[src/rtl/fig_14_nibble_serial_adder_pkg.sv]
// Shared definitions for the fig_14 nibble-serial adder: operand/digit widths and FSM encodings.
package fig_14_nibble_serial_adder_pkg;

   localparam int FIG14_WIDTH = 13;
   localparam int FIG14_DIGIT = 4;

   typedef enum logic [1:0] {
      S_IDLE = 2'd0,
      S_ADD  = 2'd1,
      S_DONE = 2'd2
   } state_t;

   function automatic int ceil_div(input int n, input int d);
      return (n + d - 1) / d;
   endfunction

endpackage

[src/rtl/fig_14_nibble_serial_adder_if.sv]
// Operand/result handshake bundle for the nibble-serial adder.
// Flag signals exist only when FIG14_ADDER_FLAGS_EN is defined.
interface fig_14_nibble_serial_adder_if
   import fig_14_nibble_serial_adder_pkg::*;
#(
   parameter int WIDTH = FIG14_WIDTH
);
   logic             in_valid;
   logic             in_ready;
   logic [WIDTH-1:0] a;
   logic [WIDTH-1:0] b;
   logic             out_valid;
   logic             out_ready;
   logic [WIDTH-1:0] sum;
`ifdef FIG14_ADDER_FLAGS_EN
   logic             carry_out;
   logic             zero;
`endif

   modport master (
      output in_valid, a, b, out_ready,
      input  in_ready, out_valid, sum
`ifdef FIG14_ADDER_FLAGS_EN
      , input carry_out, zero
`endif
   );

   modport slave (
      input  in_valid, a, b, out_ready,
      output in_ready, out_valid, sum
`ifdef FIG14_ADDER_FLAGS_EN
      , output carry_out, zero
`endif
   );

endinterface

[src/rtl/fig_14_nibble_serial_adder_digit.sv]
// 4-bit carry-lookahead digit adder: four propagate/generate full-adder cells
// whose carries come from a shared 4-bit lookahead block.
module full_adder (
   input  logic a,
   input  logic b,
   input  logic c_in,
   output logic s,
   output logic p,
   output logic g
);
   assign p = a ^ b;
   assign g = a & b;
   assign s = p ^ c_in;
endmodule

module carry_lookahead_logic_4_bit (
   input  logic [3:0] p,
   input  logic [3:0] g,
   input  logic       c_in,
   output logic [3:0] c,
   output logic       c_out
);
   // c[i] is the carry into bit i
   assign c[0]  = c_in;
   assign c[1]  = g[0] | (p[0] & c_in);
   assign c[2]  = g[1] | (p[1] & g[0]) | (p[1] & p[0] & c_in);
   assign c[3]  = g[2] | (p[2] & g[1]) | (p[2] & p[1] & g[0]) | (p[2] & p[1] & p[0] & c_in);
   assign c_out = g[3] | (p[3] & g[2]) | (p[3] & p[2] & g[1]) | (p[3] & p[2] & p[1] & g[0])
                | (p[3] & p[2] & p[1] & p[0] & c_in);
endmodule

module fig_14_digit_adder_4_bit (
   input  logic [3:0] a,
   input  logic [3:0] b,
   input  logic       c_in,
   output logic [3:0] s,
   output logic       c_out
);
   logic [3:0] p;
   logic [3:0] g;
   logic [3:0] c;

   for (genvar i = 0; i < 4; i++) begin : g_fa
      full_adder u_fa (
         .a    (a[i]),
         .b    (b[i]),
         .c_in (c[i]),
         .s    (s[i]),
         .p    (p[i]),
         .g    (g[i])
      );
   end

   carry_lookahead_logic_4_bit u_cla (
      .p     (p),
      .g     (g),
      .c_in  (c_in),
      .c     (c),
      .c_out (c_out)
   );
endmodule

[src/rtl/fig_14_nibble_serial_adder.sv]
// Nibble-serial adder: one 4-bit CLA stage time-shared over NDIG clocks to form (a+b) mod 2^WIDTH.
// Optional carry_out/zero flags are built when FIG14_ADDER_FLAGS_EN is defined.
//
// state  | meaning
// S_IDLE | in_ready=1, waiting for operands
// S_ADD  | one digit summed per clock, cnt selects the digit
// S_DONE | out_valid=1, result held until out_ready
module fig_14_nibble_serial_adder
   import fig_14_nibble_serial_adder_pkg::*;
#(
   parameter int WIDTH = FIG14_WIDTH,
   parameter int DIGIT = FIG14_DIGIT
)(
   input  logic                         clk,
   input  logic                         rst_n,
   fig_14_nibble_serial_adder_if.slave  bus
);
   localparam int NDIG     = ceil_div(WIDTH, DIGIT);
   localparam int PW       = NDIG * DIGIT;
   localparam int TOP_BITS = WIDTH - (NDIG - 1) * DIGIT;
   localparam int CW       = (NDIG > 1) ? $clog2(NDIG) : 1;
   localparam logic [CW-1:0] LAST = CW'(NDIG - 1);

   state_t           state, state_nxt;
   logic [WIDTH-1:0] a_q, b_q, sum_q, sum_final;
   logic             carry_q, carry_nxt;
   logic [CW-1:0]    cnt;
   logic [PW-1:0]    a_pad, b_pad;
   logic [DIGIT-1:0] a_dig, b_dig, s_dig;
   logic             c_dig;
   logic             last_dig;

   assign a_pad    = PW'(a_q);
   assign b_pad    = PW'(b_q);
   assign a_dig    = a_pad[int'(cnt)*DIGIT +: DIGIT];
   assign b_dig    = b_pad[int'(cnt)*DIGIT +: DIGIT];
   assign last_dig = (cnt == LAST);

   fig_14_digit_adder_4_bit u_digit (
      .a     (a_dig),
      .b     (b_dig),
      .c_in  (carry_q),
      .s     (s_dig),
      .c_out (c_dig)
   );

   // Top digit is zero-padded, so bit WIDTH-1's carry lands in the first padding lane of s_dig.
   assign carry_nxt = last_dig ? s_dig[TOP_BITS] : c_dig;
   assign sum_final = {s_dig[TOP_BITS-1:0], sum_q[WIDTH-TOP_BITS-1:0]};

   always_ff @(posedge clk or negedge rst_n) begin
      if (!rst_n) state <= S_IDLE;
      else        state <= state_nxt;
   end

   always_comb begin
      state_nxt = state;
      case (state)
         S_IDLE:  if (bus.in_valid)  state_nxt = S_ADD;
         S_ADD:   if (last_dig)      state_nxt = S_DONE;
         S_DONE:  if (bus.out_ready) state_nxt = S_IDLE;
         default:                    state_nxt = S_IDLE;
      endcase
   end

   always_comb begin
      bus.in_ready  = (state == S_IDLE);
      bus.out_valid = (state == S_DONE);
   end

   always_ff @(posedge clk or negedge rst_n) begin
      if (!rst_n) begin
         a_q     <= '0;
         b_q     <= '0;
         sum_q   <= '0;
         carry_q <= 1'b0;
         cnt     <= '0;
      end else begin
         case (state)
            S_IDLE: if (bus.in_valid) begin
               a_q     <= bus.a;
               b_q     <= bus.b;
               carry_q <= 1'b0;
               cnt     <= '0;
            end
            S_ADD: begin
               carry_q <= carry_nxt;
               cnt     <= cnt + 1'b1;
               if (last_dig) sum_q <= sum_final;
               for (int k = 0; k < NDIG - 1; k++)
                  if (cnt == CW'(k)) sum_q[k*DIGIT +: DIGIT] <= s_dig;
            end
            default: ;
         endcase
      end
   end

   assign bus.sum = sum_q;

`ifdef FIG14_ADDER_FLAGS_EN
   logic carry_out_q, zero_q;

   always_ff @(posedge clk or negedge rst_n) begin
      if (!rst_n) begin
         carry_out_q <= 1'b0;
         zero_q      <= 1'b0;
      end else if (state == S_ADD && last_dig) begin
         carry_out_q <= carry_nxt;
         zero_q      <= (sum_final == '0);
      end
   end

   assign bus.carry_out = carry_out_q;
   assign bus.zero      = zero_q;
`endif

endmodule

[src/flat_wrapper.sv]
// flat-port wrapper written by rule: the top's interface ports become plain ports
module fig_14_nibble_serial_adder_flat import fig_14_nibble_serial_adder_pkg::*;
#(
   parameter int WIDTH = FIG14_WIDTH,
   parameter int DIGIT = FIG14_DIGIT
)
  (clk, rst_n, bus_in_valid, bus_a, bus_b, bus_out_ready, bus_in_ready, bus_out_valid, bus_sum);
  fig_14_nibble_serial_adder_if #(.WIDTH(WIDTH)) bus_i ();
  input  logic clk;
  input  logic rst_n;
  input wire logic [$bits(bus_i.in_valid)-1:0] bus_in_valid;
  input wire logic [$bits(bus_i.a)-1:0] bus_a;
  input wire logic [$bits(bus_i.b)-1:0] bus_b;
  input wire logic [$bits(bus_i.out_ready)-1:0] bus_out_ready;
  output wire logic [$bits(bus_i.in_ready)-1:0] bus_in_ready;
  output wire logic [$bits(bus_i.out_valid)-1:0] bus_out_valid;
  output wire logic [$bits(bus_i.sum)-1:0] bus_sum;
  assign bus_i.in_valid = bus_in_valid;
  assign bus_i.a = bus_a;
  assign bus_i.b = bus_b;
  assign bus_i.out_ready = bus_out_ready;
  assign bus_in_ready = bus_i.in_ready;
  assign bus_out_valid = bus_i.out_valid;
  assign bus_sum = bus_i.sum;
  fig_14_nibble_serial_adder #(.WIDTH(WIDTH), .DIGIT(DIGIT)) u_core (.clk(clk), .rst_n(rst_n), .bus(bus_i));
endmodule
[config.mk]
export PLATFORM = asap7
export DESIGN_NAME = fig_14_nibble_serial_adder_flat
export DESIGN_NICKNAME = d
export VERILOG_FILES = /design/src/rtl/fig_14_nibble_serial_adder_pkg.sv /design/src/rtl/fig_14_nibble_serial_adder_if.sv /design/src/rtl/fig_14_nibble_serial_adder_digit.sv /design/src/rtl/fig_14_nibble_serial_adder.sv /design/src/flat_wrapper.sv
export SDC_FILE = /design/constraint.sdc
export NUM_CORES = 1
export LEC_CHECK = 0
export ABC_AREA = 1
export BUFFER_PORTS_ARGS = -buffer_cell BUFx2_ASAP7_75t_R
export CAP_MARGIN = 20
export CORE_MARGIN = 1
export CORE_UTILIZATION = 62
export CORNER = BC
export CTS_CLUSTER_DIAMETER = 30
export DETAILED_ROUTE_END_ITERATION = 6
export PLACE_DENSITY = 0.95
export SYNTH_ARGS = -nofsm -noshare
export SYNTH_HDL_FRONTEND = slang
export SYNTH_HIERARCHICAL = 1
export SYNTH_MINIMUM_KEEP_SIZE = 0
export SYNTH_SLANG_ARGS = --single-unit
[constraint.sdc]
# times in ps, capacitances in fF
create_clock -name clk -period 510 [get_ports clk]
set_clock_uncertainty 20 [all_clocks]
set_input_delay 102 -clock clk [delete_from_list [all_inputs] [get_ports clk]]
set_output_delay 102 -clock clk [all_outputs]
set_load 2 [all_outputs]
[asap7_excerpts/config.mk]
# Some lines of asap7/config.mk
# The design's config.mk overrides what is set with ?=.
export DONT_USE_CELLS          = *x1p*_ASAP7* *xp*_ASAP7*
export DONT_USE_CELLS          += SDF* ICG*
export MIN_ROUTING_LAYER       ?= M2
export MIN_CLK_ROUTING_LAYER   ?= M4
export MAX_ROUTING_LAYER       ?= M7
[asap7_excerpts/tech.lef]
# Some lines of asap7/lef/asap7_tech_1x_201209.lef
LAYER M2
  TYPE ROUTING ;
  DIRECTION HORIZONTAL ;
  WIDTH 0.018 ;
  PITCH 0.045 0.036 ;
END M2
LAYER M3
  TYPE ROUTING ;
  DIRECTION VERTICAL ;
  PITCH 0.036 ;
  WIDTH 0.018 ;
END M3
LAYER M4
  TYPE ROUTING ;
  DIRECTION HORIZONTAL ;
  PITCH 0.048 ;
  WIDTH 0.024 ;
END M4
LAYER M5
  TYPE ROUTING ;
  DIRECTION VERTICAL ;
  PITCH 0.048 ;
  WIDTH 0.024 ;
END M5
LAYER M6
  TYPE ROUTING ;
  DIRECTION HORIZONTAL ;
  PITCH 0.064 ;
  WIDTH 0.032 ;
END M6
LAYER M7
  TYPE ROUTING ;
  DIRECTION VERTICAL ;
  PITCH 0.064 ;
  WIDTH 0.032 ;
  TYPE ROUTING ;
  DIRECTION VERTICAL ;
END M7
# Some lines of asap7/lef/asap7sc7p5t_28_R_1x_220121a.lef
SITE asap7sc7p5t
  CLASS CORE ;
  SIZE 0.054 BY 0.270 ;
END asap7sc7p5t
[asap7_excerpts/setRC.tcl]
# Some lines of asap7/setRC.tcl
# kohm/um and fF/um, for estimates until the routed wires are extracted.
set_layer_rc -layer M2 -resistance 4.62311E-02 -capacitance 1.84542E-01
set_layer_rc -layer M3 -resistance 3.63251E-02 -capacitance 1.53955E-01
set_layer_rc -layer M4 -resistance 2.03083E-02 -capacitance 1.89434E-01
set_layer_rc -layer M5 -resistance 1.93005E-02 -capacitance 1.71593E-01
set_layer_rc -layer M6 -resistance 1.18619E-02 -capacitance 1.76146E-01
set_layer_rc -layer M7 -resistance 1.25311E-02 -capacitance 1.47030E-01
set_wire_rc -signal -resistance 3.23151E-02 -capacitance 1.73323E-01
set_wire_rc -clock -resistance 5.13971E-02 -capacitance 1.44549E-01
[asap7_excerpts/cells.lib]
/* Parts of the Liberty data used for synthesis and timing (excerpt, values as in the source). It
   holds, for a selection of cell families, the type with the most total area after synthesis (run
   1). Some cells of the worst setup path after layout (run 1) are included. Some of that path's
   arcs have their delay table, in full. The other tables are samples, cut to their first index
   points. Units and nominal conditions, the same in each file, are given once. Other cells,
   attributes and tables are omitted. */
/* asap7/lib/NLDM/asap7sc7p5t_AO_RVT_FF_nldm_211120.lib.gz */
library (asap7sc7p5t_AO_RVT_FF_nldm_211120) {
  delay_model : table_lookup;
  capacitive_load_unit (1,ff);
  leakage_power_unit : "1pW";
  time_unit : "1ps";
  voltage_unit : "1V";
  input_threshold_pct_fall : 50;
  input_threshold_pct_rise : 50;
  nom_temperature : 0;
  nom_voltage : 0.77;
  output_threshold_pct_fall : 50;
  output_threshold_pct_rise : 50;
  slew_lower_threshold_pct_fall : 10;
  slew_lower_threshold_pct_rise : 10;
  slew_upper_threshold_pct_fall : 90;
  slew_upper_threshold_pct_rise : 90;
  operating_conditions (PVT_0P77V_0C) {
    process : 1;
    temperature : 0;
    voltage : 0.77;
  }
  lu_table_template (delay_template_7x7_x1) {
    variable_1 : input_net_transition;
    variable_2 : total_output_net_capacitance;
  }
  cell (AOI21x1_ASAP7_75t_R) {
    area : 0.11664;
    pin (Y) {
      direction : output;
      function : "(!A1 * !B) + (!A2 * !B)";
      timing () {
        related_pin : "A1";
        timing_sense : negative_unate;
        timing_type : combinational;
        cell_fall (delay_template_7x7_x1) {
          index_1 ("5, 10, 20, 40, 80, 160, 320");
          index_2 ("0.36, 0.72, 1.44, 2.88, 5.76, 11.52, 23.04");
          values ( \
            "5.51302, 6.27538, 7.81533, 10.717, 16.4825, 28.006, 50.8797", \
            "6.77372, 7.69023, 9.24866, 12.1756, 17.986, 29.4438, 52.3248", \
            "8.44254, 9.59539, 11.6772, 15.1407, 21.0177, 32.4802, 55.4342", \
            "10.4824, 11.9973, 14.7353, 19.315, 26.7816, 38.7361, 61.7303", \
            "13.1093, 15.0136, 18.5546, 24.4104, 34.1951, 49.7309, 74.2689", \
            "16.2209, 18.8144, 23.2146, 30.9291, 43.7946, 63.9627, 95.6894", \
            "19.7663, 23.1971, 29.0165, 39.1292, 55.4806, 82.2676, 123.431" \
          );
        }
      }
    }
    pin (A1) {
      direction : input;
      capacitance : 1.23979;
    }
    pin (A2) {
      direction : input;
      capacitance : 1.08977;
    }
    pin (B) {
      direction : input;
      capacitance : 1.24162;
    }
  }
}
/* asap7/lib/NLDM/asap7sc7p5t_INVBUF_RVT_FF_nldm_220122.lib.gz */
library (asap7sc7p5t_INVBUF_RVT_FF_nldm_211120) {
  lu_table_template (delay_template_7x7_x1) {
    variable_1 : input_net_transition;
    variable_2 : total_output_net_capacitance;
  }
  cell (INVx1_ASAP7_75t_R) {
    area : 0.04374;
    pin (Y) {
      direction : output;
      function : "!A";
      timing () {
        related_pin : "A";
        timing_sense : negative_unate;
        timing_type : combinational;
        cell_fall (delay_template_7x7_x1) {
          index_1 ("5, 10, 20, 40, 80, 160, 320");
          index_2 ("0.72, 1.44, 2.88, 5.76, 11.52, 23.04, 46.08");
          values ( \
            "4.69356, 6.37879, 9.72935, 16.3992, 29.7051, 56.2699, 109.458", \
            "5.91043, 7.93671, 11.3697, 17.9746, 31.2557, 57.8164, 110.967", \
            "7.4414, 10.1602, 14.3589, 21.2492, 34.4354, 61.0358, 114.182", \
            "9.35102, 13.0167, 18.6943, 27.2499, 40.9069, 67.4718, 120.526", \
            "11.6061, 16.525, 24.021, 35.6269, 53.035, 80.1167, 133.667", \
            "14.0438, 20.6049, 30.6629, 45.8437, 69.4384, 104.651, 159.314", \
            "15.9662, 24.7547, 38.2493, 58.9832, 90.5531, 137.12, 207.424" \
          );
        }
      }
    }
    pin (A) {
      direction : input;
      capacitance : 0.683716;
    }
  }
}
/* asap7/lib/NLDM/asap7sc7p5t_OA_RVT_FF_nldm_211120.lib.gz */
library (asap7sc7p5t_OA_RVT_FF_nldm_211120) {
  cell (OAI21x1_ASAP7_75t_R) {
    area : 0.11664;
    leakage_power () {
      value : 91.5746;
    }
    pin (Y) {
      direction : output;
      function : "(!A1 * !A2) + (!B)";
    }
    pin (A1) {
      direction : input;
      capacitance : 1.23921;
    }
    pin (A2) {
      direction : input;
      capacitance : 1.07892;
    }
    pin (B) {
      direction : input;
      capacitance : 1.37889;
    }
  }
}
/* asap7/lib/NLDM/asap7sc7p5t_SIMPLE_RVT_FF_nldm_211120.lib.gz */
library (asap7sc7p5t_SIMPLE_RVT_FF_nldm_250407) {
  lu_table_template (delay_template_7x7) {
    variable_1 : input_net_transition;
    variable_2 : total_output_net_capacitance;
  }
  cell (NAND2x1_ASAP7_75t_R) {
    area : 0.08748;
    cell_leakage_power : 73.0228;
    leakage_power () {
      value : 73.0228;
    }
    pin (Y) {
      direction : output;
      function : "(!A) + (!B)";
      timing () {
        related_pin : "B";
        timing_sense : negative_unate;
        timing_type : combinational;
        cell_fall (delay_template_7x7) {
          index_1 ("5, 10, 20, 40, 80, 160, 320");
          index_2 ("0.72, 1.44, 2.88, 5.76, 11.52, 23.04, 46.08");
          values ( \
            "5.07962, 6.60964, 9.56679, 15.401, 26.994, 50.1675, 96.4414", \
            "6.2146, 8.04685, 11.0664, 16.9149, 28.5445, 51.6913, 98.0291", \
            "7.52647, 9.95867, 13.8238, 19.9753, 31.6101, 54.7895, 101.113", \
            "9.01385, 12.2779, 17.3905, 25.3686, 37.7962, 60.9974, 107.375", \
            "10.4924, 14.7092, 21.5665, 32.2384, 48.427, 73.4517, 119.847", \
            "11.2839, 16.9624, 26.0131, 40.2937, 61.8858, 94.5008, 144.766", \
            "10.0819, 17.6799, 29.8127, 48.5209, 77.6413, 121.129, 186.739" \
          );
        }
      }
    }
    pin (A) {
      direction : input;
      capacitance : 1.07898;
    }
    pin (B) {
      direction : input;
      capacitance : 1.08055;
    }
  }
}
/* asap7/lib/NLDM/asap7sc7p5t_SEQ_RVT_FF_nldm_220123.lib */
library (asap7sc7p5t_SEQ_RVT_FF_nldm_220123) {
  power_lut_template (passive_power_template_7x1) {
    variable_1 : input_transition_time;
  }
  cell (DFFASRHQNx1_ASAP7_75t_R) {
    area : 0.37908;
    leakage_power () {
      value : 190.671;
    }
    pin (QN) {
      direction : output;
      function : "IQN";
    }
    pin (CLK) {
      direction : input;
      capacitance : 0.503152;
      internal_power () {
        when : "(!D * !RESETN * !SETN * !QN)";
        rise_power (passive_power_template_7x1) {
          index_1 ("5, 10, 20");
          values ( \
            "0.3345, 0.32966, 0.324972" \
          );
        }
      }
    }
    pin (D) {
      direction : input;
      capacitance : 0.623429;
    }
    pin (RESETN) {
      direction : input;
      capacitance : 0.802909;
    }
    pin (SETN) {
      direction : input;
      capacitance : 1.16446;
    }
    ff (IQN,IQNN) {
      clear : "!SETN";
      clocked_on : "CLK";
      next_state : "!D";
      preset : "!RESETN";
    }
  }
}
Yosys cells after proc, flatten, opt, wreduce, memory -nomap -nowiden
Cells that the tools add are included.
{"block": "totals", "elab_cells": 80, "inputBits": 30, "out_inout_bits": 15, "reg_bits": 44}
{"block": "op_classes", "n_addsub": 1, "n_shift": 2, "n_reduce_logical": 10, "bitwise": 38, "eq_ne": 8, "n_mux": 12}
{"cell": "16-bit by 5-bit variable part select with 4-bit output", "n": 2}
{"cell": "1-bit AND", "n": 20}
{"cell": "4-bit 2-to-1 mux", "n": 3}
{"cell": "2-bit AND reduction", "n": 6}
{"cell": "1-bit OR", "n": 10}
{"cell": "2-bit 2-to-1 mux", "n": 4}
{"cell": "1-bit bitwise XOR", "n": 8}
{"cell": "2-bit == test (second input constant)", "n": 3}
{"cell": "2-bit one-hot mux with 3 select lines", "n": 1}
{"cell": "2-bit by 1-bit == test with 1-bit output (second input constant)", "n": 2}
{"cell": "2-bit logical NOT", "n": 2}
{"cell": "2-bit inequality test (second input constant)", "n": 2}
{"cell": "2-bit one-hot mux with 2 select lines", "n": 1}
{"cell": "3-bit AND reduction", "n": 1}
{"cell": "2-bit by 1-bit adder with 2-bit output (second input constant)", "n": 1}
{"cell": "1-bit 2-to-1 mux", "n": 2}
{"cell": "2-bit by 1-bit inequality test with 1-bit output (second input constant)", "n": 1}
{"cell": "1-bit one-hot mux with 2 select lines", "n": 1}
{"cell": "2-bit nonzero test", "n": 1}

Depth between registers and ports, before layout
Gate-level depths: netlist (run 1).
{"block": "logic_depth", "ltp_word": 9, "ltp_mapped": 15, "mapped_depth_nobuf": 13}

Hierarchy
The synthesis (run 1) kept the hierarchy.
{"mod": "fig_14_nibble_serial_adder", "area_each_um2": 35.823, "instances": 1, "cells_each": 247, "seq_area_each_um2": 16.680}
{"mod": "full_adder", "area_each_um2": 0.423, "instances": 4, "cells_each": 3, "seq_area_each_um2": 0.000}
{"mod": "carry_lookahead_logic_4_bit", "area_each_um2": 1.502, "instances": 1, "cells_each": 17, "seq_area_each_um2": 0.000}

Least setup slack after synthesis (run 1)
Ideal clock, no wire load.
{"block": "synth_path", "path_type": "register to register", "from": "reg u_core.cnt[1]", "to": "reg u_core.sum_q[3] (netlist: u_core/bus.sum[3])", "path_stages_with_launch": 14, "period_less_slack_ps": 269.2, "n_path_buf": 2, "t_required_ps": 475.2, "setup_time_ps": 14.8, "path_slack_ps": 240.8, "arrival_time_ps": 234.4, "cell_sequence": "DFFASRHQNx1 -> BUFx6f -> INVx2 -> NOR2x2 -> BUFx6f -> AOI22x1 -> NAND2x1 -> XOR2x2 -> AND2x2 -> NOR2x1 -> OAI21x1 -> XOR2x1 -> NOR2x1 -> NOR2x1"}
{"block": "synth_between", "elab_chain_len": 8, "elab_cells_between_ends": 21, "classes_between": "shift (2); mux (1); bitwise (16); reduce/logical (2)"}
{"element": "start, declared", "line_no": "fig_14_nibble_serial_adder.sv:27", "text": "logic [CW-1:0] cnt;"}
{"element": "start signal, assigned", "line_no": "fig_14_nibble_serial_adder.sv:88", "text": "cnt <= cnt + 1'b1;"}
{"element": "16-bit by 5-bit variable part select with 4-bit output (*)", "line_no": "fig_14_nibble_serial_adder.sv:36", "text": "assign b_dig = b_pad[int'(cnt)*DIGIT +: DIGIT];"}
{"element": "named net u_core.b_dig[2]", "line_no": "fig_14_nibble_serial_adder.sv:29", "text": "logic [DIGIT-1:0] a_dig, b_dig, s_dig;"}
{"element": "1-bit bitwise XOR (*)", "line_no": "fig_14_nibble_serial_adder_digit.sv:11", "text": "assign p = a ^ b;"}
{"element": "named net u_core.u_digit.p[2]", "line_no": "fig_14_nibble_serial_adder_digit.sv:39", "text": "logic [3:0] p;"}
{"element": "1-bit AND", "line_no": "fig_14_nibble_serial_adder_digit.sv:27", "text": "assign c[3] = g[2] | (p[2] & g[1]) | (p[2] & p[1] & g[0]) | (p[2] & p[1] & p[0] & c_in);"}
{"element": "1-bit OR or 1-bit AND (tied branches) (2 in series)", "line_no": "fig_14_nibble_serial_adder_digit.sv:27"}
{"element": "1-bit OR (*)", "line_no": "fig_14_nibble_serial_adder_digit.sv:27"}
{"element": "named net u_core.u_digit.c[3]", "line_no": "fig_14_nibble_serial_adder_digit.sv:41", "text": "logic [3:0] c;"}
{"element": "1-bit bitwise XOR (*)", "line_no": "fig_14_nibble_serial_adder_digit.sv:13", "text": "assign s = p ^ c_in;"}
{"element": "named net u_core.s_dig[3]", "line_no": "fig_14_nibble_serial_adder.sv:29"}
{"element": "4-bit 2-to-1 mux (*)", "line_no": "fig_14_nibble_serial_adder.sv:91", "text": "if (cnt == CW'(k)) sum_q[k*DIGIT +: DIGIT] <= s_dig;"}
{"element": "end signal, assigned", "line_no": "fig_14_nibble_serial_adder.sv:89", "text": "if (last_dig) sum_q <= sum_final;"}
{"element": "end signal, assigned by index", "line_no": "fig_14_nibble_serial_adder.sv:91"}
{"element": "end, declared", "line_no": "fig_14_nibble_serial_adder.sv:25", "text": "logic [WIDTH-1:0] a_q, b_q, sum_q, sum_final;"}
The timed path passes the listed nets; every way through them passes the cells marked *. The select of a mux whose other input is x is not followed.
A chain may end at the register's enable or synchronous reset.

Worst setup path after layout (run 1)
{"block": "layout_path", "from": "reg u_core.cnt[0]", "to": "reg u_core.carry_q"}
{"block": "layout_between", "elab_cells_between_ends": 27, "classes_between": "eq/ne (1); shift (2); mux (2); bitwise (22)"}
{"element": "16-bit by 5-bit variable part select with 4-bit output", "line_no": "fig_14_nibble_serial_adder.sv:36"}
{"element": "named net u_core.b_dig[0]", "line_no": "fig_14_nibble_serial_adder.sv:29"}
{"element": "1-bit bitwise XOR", "line_no": "fig_14_nibble_serial_adder_digit.sv:11"}
{"element": "named net u_core.u_digit.p[0]", "line_no": "fig_14_nibble_serial_adder_digit.sv:39"}
{"element": "1-bit AND", "line_no": "fig_14_nibble_serial_adder_digit.sv:25", "text": "assign c[1] = g[0] | (p[0] & c_in);"}
{"element": "1-bit OR", "line_no": "fig_14_nibble_serial_adder_digit.sv:25"}
{"element": "named net u_core.u_digit.c[1]", "line_no": "fig_14_nibble_serial_adder_digit.sv:41"}
{"element": "1-bit bitwise XOR", "line_no": "fig_14_nibble_serial_adder_digit.sv:13"}
{"element": "named net u_core.s_dig[1]", "line_no": "fig_14_nibble_serial_adder.sv:29"}
{"element": "1-bit 2-to-1 mux", "line_no": "fig_14_nibble_serial_adder.sv:48", "text": "assign carry_nxt = last_dig ? s_dig[TOP_BITS] : c_dig;"}
{"element": "1-bit one-hot mux with 2 select lines", "line_no": "fig_14_nibble_serial_adder.sv:79", "text": "case (state)"}
{"element": "end signal, assigned", "line_no": "fig_14_nibble_serial_adder.sv:87", "text": "carry_q <= carry_nxt;"}
{"element": "end, declared", "line_no": "fig_14_nibble_serial_adder.sv:26", "text": "logic carry_q, carry_nxt;"}
The timed path passes the listed nets, and every way through them passes these cells.

Cells and area after synthesis (run 1), for the excerpt's cell types
{"cell": "DFFASRHQNx1", "n": 44, "total_area_um2": 16.680}
{"cell": "NAND2x1", "n": 67, "total_area_um2": 5.861}
{"cell": "OAI21x1", "n": 32, "total_area_um2": 3.732}
{"cell": "INVx1", "n": 48, "total_area_um2": 2.100}
{"cell": "AOI21x1", "n": 1, "total_area_um2": 0.117}
{"cell": "other types (24)", "n": 84, "total_area_um2": 10.527}
{"cell": "total", "n": 276, "total_area_um2": 39.016}

Slew, load and delay along the final worst setup path (run 1)
With extracted wires. A load is pins plus wire; the timer also models wire resistance, so a delay can differ from the table's value at that load.
{"block": "layout_launch", "path_type": "register to register", "launch_clock_arrival_ps": 38.7}
{"cell": "DFFASRHQNx1", "arc": "CLK -> QN", "edge_in_out": "rise -> fall", "input_wire_delay_ps": 0.0, "in_slew_ps": 26.9, "fanout": 7, "load_cap_fF": 10.39, "cell_delay_ps": 74.3, "out_arrival_ps": 113.0}
{"cell": "INVx3", "arc": "A -> Y", "edge_in_out": "fall -> rise", "input_wire_delay_ps": 0.6, "in_slew_ps": 66.0, "fanout": 3, "load_cap_fF": 4.10, "cell_delay_ps": 17.9, "out_arrival_ps": 131.4}
{"cell": "NOR2x2", "arc": "B -> Y", "edge_in_out": "rise -> fall", "input_wire_delay_ps": 0.2, "in_slew_ps": 22.6, "fanout": 13, "load_cap_fF": 19.04, "cell_delay_ps": 30.8, "out_arrival_ps": 162.4}
{"cell": "AOI22x1", "arc": "A1 -> Y", "edge_in_out": "fall -> rise", "input_wire_delay_ps": 1.9, "in_slew_ps": 67.1, "fanout": 1, "load_cap_fF": 1.23, "cell_delay_ps": 23.4, "out_arrival_ps": 187.7}
{"cell": "NAND2x1", "arc": "B -> Y", "edge_in_out": "rise -> fall", "input_wire_delay_ps": 0.1, "in_slew_ps": 26.5, "fanout": 2, "load_cap_fF": 1.79, "cell_delay_ps": 11.7, "out_arrival_ps": 199.5}
{"cell": "XOR2x2", "arc": "B -> Y", "edge_in_out": "fall -> rise", "input_wire_delay_ps": 0.1, "in_slew_ps": 15.5, "fanout": 2, "load_cap_fF": 3.03, "cell_delay_ps": 29.8, "out_arrival_ps": 229.5}
{"cell": "AOI21x1", "arc": "A1 -> Y", "edge_in_out": "rise -> fall", "input_wire_delay_ps": 0.1, "in_slew_ps": 13.8, "fanout": 2, "load_cap_fF": 3.94, "cell_delay_ps": 15.4, "out_arrival_ps": 245.0}
{"cell": "INVx4", "arc": "A -> Y", "edge_in_out": "fall -> rise", "input_wire_delay_ps": 0.1, "in_slew_ps": 24.9, "fanout": 3, "load_cap_fF": 4.64, "cell_delay_ps": 10.9, "out_arrival_ps": 256.0}
{"cell": "XOR2x1", "arc": "B -> Y", "edge_in_out": "rise -> rise", "input_wire_delay_ps": 0.2, "in_slew_ps": 13.8, "fanout": 4, "load_cap_fF": 4.73, "cell_delay_ps": 25.7, "out_arrival_ps": 281.9}
{"cell": "INVx1", "arc": "A -> Y", "edge_in_out": "rise -> fall", "input_wire_delay_ps": 0.2, "in_slew_ps": 33.9, "fanout": 1, "load_cap_fF": 1.47, "cell_delay_ps": 12.2, "out_arrival_ps": 294.4}
{"cell": "NOR3x1", "arc": "A -> Y", "edge_in_out": "fall -> rise", "input_wire_delay_ps": 0.1, "in_slew_ps": 15.2, "fanout": 1, "load_cap_fF": 1.23, "cell_delay_ps": 10.4, "out_arrival_ps": 304.9}
{"cell": "OAI21x1", "arc": "A2 -> Y", "edge_in_out": "rise -> fall", "input_wire_delay_ps": 0.1, "in_slew_ps": 21.4, "fanout": 1, "load_cap_fF": 1.19, "cell_delay_ps": 9.6, "out_arrival_ps": 314.6}
{"cell": "NAND2x1", "arc": "B -> Y", "edge_in_out": "fall -> rise", "input_wire_delay_ps": 0.1, "in_slew_ps": 21.9, "fanout": 1, "load_cap_fF": 0.72, "cell_delay_ps": 10.3, "out_arrival_ps": 325.1}
{"block": "layout_capture", "arrival_time_ps": 325.1, "t_required_ps": 518.9, "path_slack_ps": 193.8}

==> metrics.md, run 1 <==
| Metric | Value |
|---|---|
| Worst Tran Pin Value | 236.9 ps |
| Core footprint | 61.73 sq um |
| M3 WL post-DR | 261 um |
| Clock transition at path regs | 29 ps |
| P_leak | 21.18 nW |
| Cell family with most CP delay | flip-flops |
| DP HPWL | 422.5 um |
| Buffers and inverters on the worst path | 3 |
| Row cnt | 29 |
| DIE AREA | 98.64 sq um |
| CTS tree | done |
| Antenna-violating nets left | 0 |
| Critical path launch point type | register |
| Avg Inst Size Synth | 0.1414 sq um |
| Worst slew margin | around a quarter |
| CTS sink cnt | 44 |
| IO Pins | 45 |
| Primary FF master, synth | DFFASRHQNx1 |
| Top cells by count, synth | NAND2x1, INVx1, DFFASRHQNx1 |
| Setup tns final | 0 ps |
| Post-Route WL | 520 um |
| Max H-tree Level | 2 |
| Vias per inst | 5.431 |
| CP max stage cell | DFFASRHQNx1 |
| Total Routing Usage GR | 7.129% |
| Final hold vios | 0 |
| Pre-CTS WS | 196.5 ps |
| Max Slew Vio Count | 0 |
| CP Capture Type | register |
| Routability cong. | between 0.5 and 0.6 |
| Dominant cell type by area after synthesis | DFFASRHQNx1 |
| PortBufs | 44 |
| Post-CTS setup buffer count | 0 |
| Yosys cell types | 29 |
| Final setup viols | 0 |
| Antenna diodes | 0 |
| Worst vdd ir | 4.595 mV |
| Cells after synthesis | 276 |
| CTS max path bufs | 2 |
| Largest net degree at the start of global routing | 54 |
| Top post-synthesis cells by area | DFFASRHQNx1, NAND2x1, OAI21x1, INVx1, AOI22x1 |
| Max-cap violations | 0 |
| P per Cell Area | 20570 nW/um^2 |
| Mapped cell area | 39.02 sq um |
| Worst path arrival time | 325 ps |
| Post-layout min period | 316.2 ps |
| Fmax | roughly 3.2 GHz |
| WS Path Type | reg -> reg |
| Worst path max stage delay | 74 ps |
| DR WL/cell | 1.253 um |
| Residual DRC count | 0 |
| Routed M4 length | 50 um |
| First-pass GRT wire length | 925 um |
| Cell mode on critical path | NAND2x1 |
| Setup ws final | 193.8 ps |
| CTS Root Cell | BUFx2 |
| Most instantiated library cell after synthesis | NAND2x1 |
| Drt first pass iters | 2 |
| Resized Gates After CTS | 0 |
| Hold_sp | u_core/a_q[3] |
| Number of global-route vias before repair | 2210 |
| Status | completed |
| Starting Density | 63.20% |
| Worst Path Required | 519 ps |
| Area added between synthesis and finish | 14.20% |
| Initial DRC count | 29 |
| Cts hold-fix bufs | 0 |
| Hold WC Path Type | reg -> reg |
| Fin nets | 386 |
| Top-area cell type share of the netlist area | between 40% and 50% |
| CP Cell Sequence | INVx3, NOR2x2, AOI22x1, NAND2x1, XOR2x2, AOI21x1, INVx4, XOR2x1, INVx1, NOR3x1, OAI21x1, NAND2x1 |
| Post-synthesis async set-or-reset flop share | 100.0% |
| Register bit total from synthesis | 44 |
| Critical register-to-register path startpoint | u_core/cnt[0] |
| Yosys warning total | 39 |
| CTS Buf Count | 5 |
| Die height | 9.932 um |
| Grt ovf | 0 |
| Setup repair after global routing missed its margin | false |
| Tcrit/Tclk final | around 62% |
| Ratio of cells with drive above 1 in the final layout | 22.69% |
| Seq/Total Area, Yosys | 42.75% |
| Crit Path Max Fanout | 13 |
| DR vias | roughly 2300 |
| Critical path startpoint | u_core/cnt[0] |
| Skew-Pair Late Insertion Delay | 40 ps |
| WL M2 | 189 um |
| Die Width | 9.932 um |
## through the flow
step           cell area [sq um]  utilization, %  hold WS [ps]  total power [mW]  cells
2_1_floorplan              40.90               -         16.90            0.8243    319
3_3_place_gp               43.87           71.07         17.97            0.8470    407
3_5_place_dp               43.87           71.07         18.27            0.8571    407
4_1_cts                    44.56           72.18         18.65            0.9209    415
5_1_grt                    44.56           72.18         19.32            0.9531    415
6_report                   44.56           72.18         18.54            0.9164    415
## cell usage in the layout, fill, tap and decap left out, drive strengths merged
cell       netlist  layout
AND2             7       7
AND3             1       1
AO21             3       3
AO22             1       1
AOI21            1       1
AOI22           10      10
BUF             14      52
DFFASRHQN       44      44
INV             52      52
NAND2           71      71
NAND3            9       9
NOR2            17      17
NOR3             1       1
OA21             4       4
OAI21           32      32
TIEHI            1      44
XOR2             8       8
## cells by family after synthesis
group	share of synthesized area [%]
other	0.1121
AND/OR/NAND/NOR	26.83
buffers and inverters	11.14
XOR/XNOR	3.438
AO/OA/AOI/OAI	15.73
flip-flops	42.75
## flip-flops by register name, indices dropped and copies added, names as in the netlist
| name | flops |
|---|---|
| u_core/a_q | 13 |
| u_core/b_q | 13 |
| u_core/bus.sum | 13 |
| u_core/carry_q | 1 |
| u_core/cnt | 2 |
| u_core/state | 2 |
## worst paths after layout
path	endpoint	slack, ps	depth (start not counted)
min in group asynchronous	u_core/bus.sum[5]	65	1
max in group asynchronous	u_core/b_q[0]	375	1
worst min register to register	u_core/a_q[3]	19	1
worst min-delay path	u_core/a_q[3]	19	1
worst max-delay path	u_core/carry_q	194	12
worst max register to register	u_core/carry_q	194	12
## where the power goes
part	leakage [nW]	switching, mW	internal, mW
sequential	5.05	0.0551	0.221
combinational	15.7	0.348	0.225
clock	0.457	0.0397	0.0271
## routing by layer
metal  vias to the layer above  GRT usage (%)  share of wire [%]
M4                          20          3.184                9.6
M7                           -              0                  0
M3                          89          14.13                 50
M1                         944              -                  -
M5                           0          2.114                3.7
M6                           0              0                  0
M2                        1201          15.59                 36
## layout make-up
type / instances / area, sq um
multi-input cells: 165 / 17.96
clock buffers: 8 / 0.6853
fillers: 321 / 17.18
flip-flops and latches: 44 / 16.68
well taps: 58 / 1.691
repair buffers: 44 / 3.208
inverters: 52 / 2.406
tie cells: 44 / 1.925
No activity file was read; power rests on OpenSTA's default activity.
==> run 2: changes to the inputs <==
--- a/config.mk
+++ b/config.mk
@@ -5,15 +5,15 @@
 export SDC_FILE = /design/constraint.sdc
 export NUM_CORES = 1
 export LEC_CHECK = 0
-export ABC_AREA = 1
+export ABC_AREA = 0
 export BUFFER_PORTS_ARGS = -buffer_cell BUFx2_ASAP7_75t_R
 export CAP_MARGIN = 20
 export CORE_MARGIN = 1
-export CORE_UTILIZATION = 62
+export CORE_UTILIZATION = 57
 export CORNER = BC
 export CTS_CLUSTER_DIAMETER = 30
 export DETAILED_ROUTE_END_ITERATION = 6
-export PLACE_DENSITY = 0.95
+export PLACE_DENSITY = 0.91
 export SYNTH_ARGS = -nofsm -noshare
 export SYNTH_HDL_FRONTEND = slang
 export SYNTH_HIERARCHICAL = 1
==> constraint.sdc (replaced) <==
# times in ps, capacitances in fF
create_clock -name clk -period 308 [get_ports clk]
set_clock_uncertainty 20 [all_clocks]
set_input_delay 61.6 -clock clk [delete_from_list [all_inputs] [get_ports clk]]
set_output_delay 61.6 -clock clk [all_outputs]
set_load 2 [all_outputs]
==> run 2 against run 1 <==
Net effect:
- combinational power increased by 52%
- critical path depth fell by 1
- worst hold slack worse by 6.4 ps
- sequential cell count stayed put
- via count is 2.4% lower
- cell count fell by 9.2%
- synthesized cell count decreased by 16%
- utilization fell by 2.3 points
- non-clock buffer count grew 8
- critical path type unchanged
- largest cell class is now registers
==> metrics.md, run 2 <==
| Metric | Value |
|---|---|
| Cell family with most CP delay | compound AO/OA/AOI/OAI gates |
| Max H-tree Level | 2 (unchanged) |
| Clock transition at path regs | 27 ps (about the same) |
| Post-layout min period | 292.5 ps (-23.76 ps) |
| Routed M4 length | 49 um (-2.0%) |
| Top-area cell type share of the netlist area | 48.81% (+6.1 points) |
| Cts hold-fix bufs | 0 (unchanged) |
| Routability cong. | 0.5229 (-0.80%) |
| Max Slew Vio Count | 0 (unchanged) |
| Clock power share | 7.6% (+0.3 points) |
| Setup ws final | 15.53 ps (-178.2 ps) |
| Buffers and inverters on the worst path | 1 (-2) |
| Drt first pass iters | 3 (+1) |
| Setup repair after global routing missed its margin | false |
| P per Cell Area | 35730 nW/um^2 (+74%) |
| Yosys warning total | 39 (unchanged) |
| Part of the power in registers | 32.3% (+2.1 points) |
| Switching Fraction | 38.56% (-9.8 points) |
| Skew-Pair Late Insertion Delay | 39 ps (about the same) |
| Die Width | 9.743 um (-1.9%) |
| DIE AREA | 94.93 sq um (-3.8%) |
| # fillers | 289 (-10%) |
| Most common cell after layout, fill and taps aside | BUFx2 |
| CTS Buf Count | 5 (unchanged) |
| Worst path arrival time | 299 ps (-26 ps) |
| Most frequent cells in the layout | BUFx2, DFFASRHQNx1, TIEHIx1 |
| Combinational share of power | 60.2% (-2.4 points) |
| Grt ovf | 0 (unchanged) |
| IO Pins | 45 (unchanged) |
| CP max stage cell | DFFASRHQNx1 |
| First-pass GRT wire length | 902 um (-2.5%) |
| CP Capture Type | register |
| Die height | 9.743 um (-1.9%) |
| Yosys cell types | 26 (-10%) |
| Total Routing Usage GR | 7.225% (+0.096 points) |
| Ratio of cells with drive above 1 in the final layout | 37.07% (+14 points) |
| CTS max path bufs | 2 (unchanged) |
| Post-synthesis async set-or-reset flop share | 100.0% (unchanged) |
| Core footprint | 57.97 sq um (-6.1%) |
| CP Cell Sequence | BUFx3, NAND2x1, OA211x2, AO21x1, XOR2x2, AO21x2, AO21x2, AO221x2, OA21x2, AO21x1, AO21x1 |
| Largest net degree at the start of global routing | 53 (-1.9%) |
| DR vias | 2200 (-2.4%) |
| Status | completed |
| M3 WL post-DR | 259 um (-0.77%) |
| Residual DRC count | 0 (unchanged) |
| Crit Path Max Fanout | 6 (-7) |
| Tcrit/Tclk final | 94.96% (+33 points) |
| DR WL/cell | 1.408 um (+12%) |
| WL M2 | 206 um (+9.0%) |
| Row cnt | 28 (-3.4%) |
| Vias per inst | 5.836 (+7.4%) |
| Mapped cell area | 34.18 sq um (-12%) |
| Initial DRC count | 36 (+24%) |
| Final setup viols | 0 (unchanged) |
| Internal | 0.8899 mW (+88%) |
| Worst Path Required | 315 ps (-204 ps) |
| Most instantiated library cell after synthesis | DFFASRHQNx1 |
| CTS tree | done |
| Setup tns final | 0 ps (unchanged) |
| CTS Root Cell | BUFx2 |
| Number of global-route vias before repair | 2076 (-6.1%) |
| Top post-synthesis cells by area | DFFASRHQNx1, NOR2x1, AO21x2, NAND2x1, AO21x1 |
| Switch Pwr | 0.5584 mW (+26%) |
| Critical path launch point type | register |
| Resized Gates After CTS | 0 (unchanged) |
| Final hold vios | 0 (unchanged) |
| DP HPWL | 405.6 um (-4.0%) |
| PortBufs | 44 (unchanged) |
| Max-cap violations | 0 (unchanged) |
| Worst Tran Pin Value | 139.9 ps (-97.03 ps) |
| P_leak | 18.96 nW (-11%) |
| WS Path Type | reg -> reg |
| Cell mode on critical path | AO21x1 |
| Area added between synthesis and finish | 18.60% |
| Fin nets | 350 (-9.3%) |
| Hold WC Path Type | in -> reg |
| Worst vdd ir | 7.967 mV (+73%) |
| Seq/Total Area, Yosys | 48.81% (+6.1 points) |
| Starting Density | 58.95% (-4.2 points) |
| CTS sink cnt | 44 (unchanged) |
| Cells after synthesis | 233 (-16%) |
| Antenna diodes | 0 (unchanged) |
| Dominant cell type by area after synthesis | DFFASRHQNx1 |
| Worst path max stage delay | 60 ps (-15 ps) |
| Tot Pwr | 1.448 mW (+58%) |
| Post-Route WL | 531 um (+2.1%) |
| Primary FF master, synth | DFFASRHQNx1 |
| Worst slew margin | 56.29% (+30 points) |
| Register bit total from synthesis | 44 (unchanged) |
| Pre-CTS WS | 7.043 ps (-189.4 ps) |
| Antenna-violating nets left | 0 (unchanged) |
| Top cells by count, synth | DFFASRHQNx1, NOR2x1, AO21x2 |
| Fmax | 3.419 GHz (+8.1%) |
| Avg Inst Size Synth | 0.1467 sq um (+3.8%) |
run 2: metal layers:
metal	part of all wire, %	GRT usage, %	up-vias
M1	-	-	870
M2	39	16.18	1186
M3	49	13.88	121
M4	9.2	3.248	23
M5	3.0	2.155	0
M6	0	0	0
M7	0	0	-
run 2: final cells by class:
type / instances / area (sq um) / share of cell area (%)
multi-input cells: 146 / 14.42 / 35.58
clock buffers: 8 / 0.6853 / 1.691
tie cells: 44 / 1.925 / 4.748
inverters: 27 / 1.225 / 3.022
repair buffers: 52 / 3.966 / 9.784
flip-flops and latches: 44 / 16.68 / 41.15
well taps: 56 / 1.633 / 4.029
run 2: final timing paths:
path / startpoint / to / slack (ps) / cells past startpoint
setup / recovery: u_core/cnt[1] / u_core/carry_q / 16 / 11
hold / removal: bus_b[5] / u_core/b_q[5] / 12 / 2
setup reg to reg: u_core/cnt[1] / u_core/carry_q / 16 / 11
hold reg to reg: u_core/bus.sum[5] / u_core/bus.sum[5] / 29 / 2
max in group asynchronous: rst_n / u_core/cnt[1] / 214 / 1
min in group asynchronous: rst_n / u_core/bus.sum[7] / 25 / 1
run 2: cell families (layout without fill, tap and decap cells):
kind of cell | after synthesis | count (layout) | share of synthesized area (%)
AND/OR/NAND/NOR | 75 | 75 | 19.33
flip-flops | 44 | 44 | 48.81
other | 1 | 44 | 0.1280
buffers and inverters | 42 | 87 | 8.874
XOR/XNOR | 8 | 8 | 3.925
AO/OA/AOI/OAI | 63 | 63 | 18.94
run 2: what timing repair did:
item	in CTS	in global routing
hold endpoints to repair	0	0
setup buffers	0	4
setup endpoints to repair	0	3
run 2: metrics by stage:
stage	hold slack [ps]	area (sq um)	cells	utilization, %
6_report	12.14	40.53	377	69.92
5_1_grt	9.063	40.53	377	69.92
4_1_cts	11.10	40.18	373	69.32
3_5_place_dp	28.20	39.50	365	68.13
3_3_place_gp	27.99	39.50	365	68.13
2_1_floorplan	24.70	36.06	276	-
run 2: worst register-to-register path, delay by kind of cell (launching register included):
family	cells	stage delay [ps]
compound gates	8	145
xor+xnor	1	28
buf+inv	1	22
flops	1	60
simple gates	1	6
run 2: power by group through the flow:
stage	clock, mW	combinational, mW	sequential, mW
final	0.110	0.872	0.467
after global routing	0.116	0.907	0.474
after CTS	0.110	0.855	0.472
after detailed placement	0	0.853	0.479
after global placement	0	0.840	0.478
after floorplan	0	0.804	0.455
==> run 3: changes to the inputs <==
--- a/config.mk
+++ b/config.mk
@@ -13,7 +13,7 @@
 export CORNER = BC
 export CTS_CLUSTER_DIAMETER = 30
 export DETAILED_ROUTE_END_ITERATION = 6
-export PLACE_DENSITY = 0.91
+export PLACE_DENSITY = 0.85
 export SYNTH_ARGS = -nofsm -noshare
 export SYNTH_HDL_FRONTEND = slang
 export SYNTH_HIERARCHICAL = 1
==> run 3 against run 2 <==
Net effect:
- clock power barely moved
- sequential share of layout area rose by 0.18 points
- via count did not move
- critical path depth fell by 1
- die area did not move
- utilization fell by 0.30 points
- largest cell class unchanged
- combinational power fell by 2%
- sequential power rose by 1%
- final area fell by 0.43%
- non-clock buffer count fell by 2
- sequential cell count did not move
- global-route usage rose by 0.44 points
==> metrics.md, run 3 (synthesis gave the netlist of run 2 again) <==
| Metric | Value |
|---|---|
| Cell mode on critical path | AO21x1 |
| Hold WC Path Type | in -> reg |
| Crit Path Max Fanout | 10 (+4) |
| Switch Pwr | 0.5552 mW (-0.58%) |
| CTS Root Cell | BUFx2 |
| Switching Fraction | 38.61% (+0.053 points) |
| Max Slew Vio Count | 0 (unchanged) |
| Antenna diodes | 0 (unchanged) |
| WS Path Type | reg -> reg |
| Skew-Pair Late Insertion Delay | 40 ps (about the same) |
| Post-CTS setup buffer count | 0 (unchanged) |
| Worst path arrival time | 302 ps (+3 ps) |
| Worst path max stage delay | 69 ps (+9 ps) |
| CTS max path bufs | 2 (unchanged) |
| Hold path cells | 2 (unchanged) |
| Reg2Reg Capture Point | u_core/carry_q |
| Clock power share | 7.7% (about the same) |
| Post-DP Area | 39.67 sq um (+0.44%) |
| Combinational share of power | 59.5% (-0.7 points) |
| Final setup viols | 0 (unchanged) |
| DP HPWL | 423 um (+4.3%) |
| Largest net degree at the start of global routing | 45 (-15%) |
| Total Routing Usage GR | 7.662% (+0.44 points) |
| M3 WL post-DR | 271 um (+4.6%) |
| Initial DRC count | 48 (+33%) |
| Critical register-to-register path startpoint | u_core/cnt[1] |
| P_leak | 18.79 nW (-0.86%) |
| CTS tree | done |
| Number of global-route vias before repair | 2189 (+5.4%) |
| Clock transition at path regs | 28 ps (about the same) |
| Setup ws final | 12.81 ps (-2.718 ps) |
| Vias per inst | 5.867 (+0.53%) |
| # fillers | 330 (+14%) |
| CP Capture Type | register |
| Setup tns final | 0 ps (unchanged) |
| Post-Route WL | 550 um (+3.6%) |
| Residual DRC count | 0 (unchanged) |
| DIE AREA | 94.93 sq um (unchanged) |
| Worst vdd ir | 8.134 mV (+2.1%) |
| Core footprint | 57.97 sq um (unchanged) |
| Row cnt | 28 (unchanged) |
| Die Width | 9.743 um (unchanged) |
| Part of the power in registers | 32.8% (+0.5 points) |
| Worst Tran Pin Value | 151.9 ps (+12.06 ps) |
| Die height | 9.743 um (unchanged) |
| First-pass GRT wire length | 961 um (+6.5%) |
| Tcrit/Tclk final | 95.84% (+0.88 points) |
| Ratio of cells with drive above 1 in the final layout | 36.68% (-0.39 points) |
| Max H-tree Level | 2 (unchanged) |
| Fin nets | 348 (-0.57%) |
| Hold Path End | u_core/b_q[6] |
| CTS sink cnt | 44 (unchanged) |
| Resized Gates After CTS | 0 (unchanged) |
| Finished Cell Area | 40.36 sq um (-0.43%) |
| WL M2 | 206 um (unchanged) |
| P per Cell Area | 35630 nW/um^2 (-0.28%) |
| Critical path startpoint | u_core/cnt[1] |
| CTS Buf Count | 5 (unchanged) |
| Starting Density | 58.95% (unchanged) |
| DR vias | 2200 (unchanged) |
| Final Non-Filler Cells | 375 (-0.53%) |
| Setup repair after global routing missed its margin | false |
| Grt ovf | 0 (unchanged) |
| Tot Pwr | 1.438 mW (-0.71%) |
| Routability cong. | 0.5114 (-2.2%) |
| Worst Path Required | 315 ps (about the same) |
| Max-cap violations | 0 (unchanged) |
| IO Pins | 45 (unchanged) |
| Reg2Reg Setup Slack | 13 ps (-3 ps) |
| DR WL/cell | 1.467 um (+4.1%) |
| Hold_sp | bus_b[6] |
| Pre-CTS WS | 17.73 ps (+10.69 ps) |
| Status | completed |
| Antenna-violating nets left | 0 (unchanged) |
| Internal | 0.8828 mW (-0.80%) |
| CP max stage cell | DFFASRHQNx1 |
| Routed M4 length | 51 um (+4.1%) |
| Worst slew margin | 52.52% (-3.8 points) |
| Most frequent cells in the layout | BUFx2, DFFASRHQNx1, TIEHIx1 |
| Cells on worst reg2reg path | 10 (-1) |
| Most common cell after layout, fill and taps aside | BUFx2 |
| PortBufs | 44 (unchanged) |
| Drt first pass iters | 2 (-1) |
| Fmax | 3.388 GHz (-0.92%) |
| CP Cell Sequence | INVx2, OAI21x1, AO21x1, XOR2x2, AO21x2, AO21x2, AO221x2, OA21x2, AO21x1, AO21x1 |
| Post-layout min period | 295.2 ps (+2.718 ps) |
| Final hold vios | 0 (unchanged) |
| Area added between synthesis and finish | 18.09% |
| Placed Cells | 367 (+0.55%) |
| Cts hold-fix bufs | 0 (unchanged) |
| Critical path launch point type | register |
## run 3: cell types whose count changed in the layout (fill, tap and decap cells not counted)
cell   change
BUFx3      -2
## run 3: layer usage
| metal | share of wire, % | GRT usage [%] |
|---|---|---|
| M2 | 37 | 16.37 |
| M3 | 49 | 15.08 |
| M4 | 9.3 | 3.290 |
| M5 | 3.6 | 2.814 |
| M6 | 0 | 0 |
| M7 | 0 | 0 |
## run 3: worst max-delay path: cells and delay by family, from the launching register on
kind                   cells  cell delay (ps)
flip-flops                 1               69
AO/OA/AOI/OAI              8              133
buffers and inverters      1               30
XOR/XNOR                   1               28
## run 3: worst max-delay path by stage
stage                endpoint  slack (ps)
2_1_floorplan  u_core/carry_q          15
3_3_place_gp   u_core/carry_q          22
3_5_place_dp   u_core/carry_q          18
4_1_cts        u_core/carry_q          13
5_1_grt        u_core/carry_q           4
6_report       u_core/carry_q          13
## run 3: per-stage QoR
| step | hold slack, ps | utilization, % |
|---|---|---|
| 6_report | 12.06 | 69.62 |
| 5_1_grt | 8.810 | 69.62 |
| 4_1_cts | 10.86 | 69.62 |
| 3_5_place_dp | 28.14 | 68.44 |
| 3_3_place_gp | 28.01 | 68.44 |
| 2_1_floorplan | 24.70 | - |
## run 3: final cells by class
type                    count  area [sq um]  share of cell area (%)
repair buffers             50         3.791                   9.393
inverters                  27         1.225                   3.035
clock buffers               8        0.6853                   1.698
tie cells                  44         1.925                   4.769
flip-flops and latches     44         16.68                   41.33
well taps                  56         1.633                   4.046
multi-input cells         146         14.42                   35.73
## run 3: power by group through the flow
stage / clock network (mW) / registers, mW / logic (mW)
floorplan: 0 / 0.455 / 0.804
global placement: 0 / 0.477 / 0.850
detailed placement: 0 / 0.479 / 0.858
CTS: 0.112 / 0.472 / 0.860
global route: 0.117 / 0.479 / 0.897
finish: 0.111 / 0.472 / 0.855
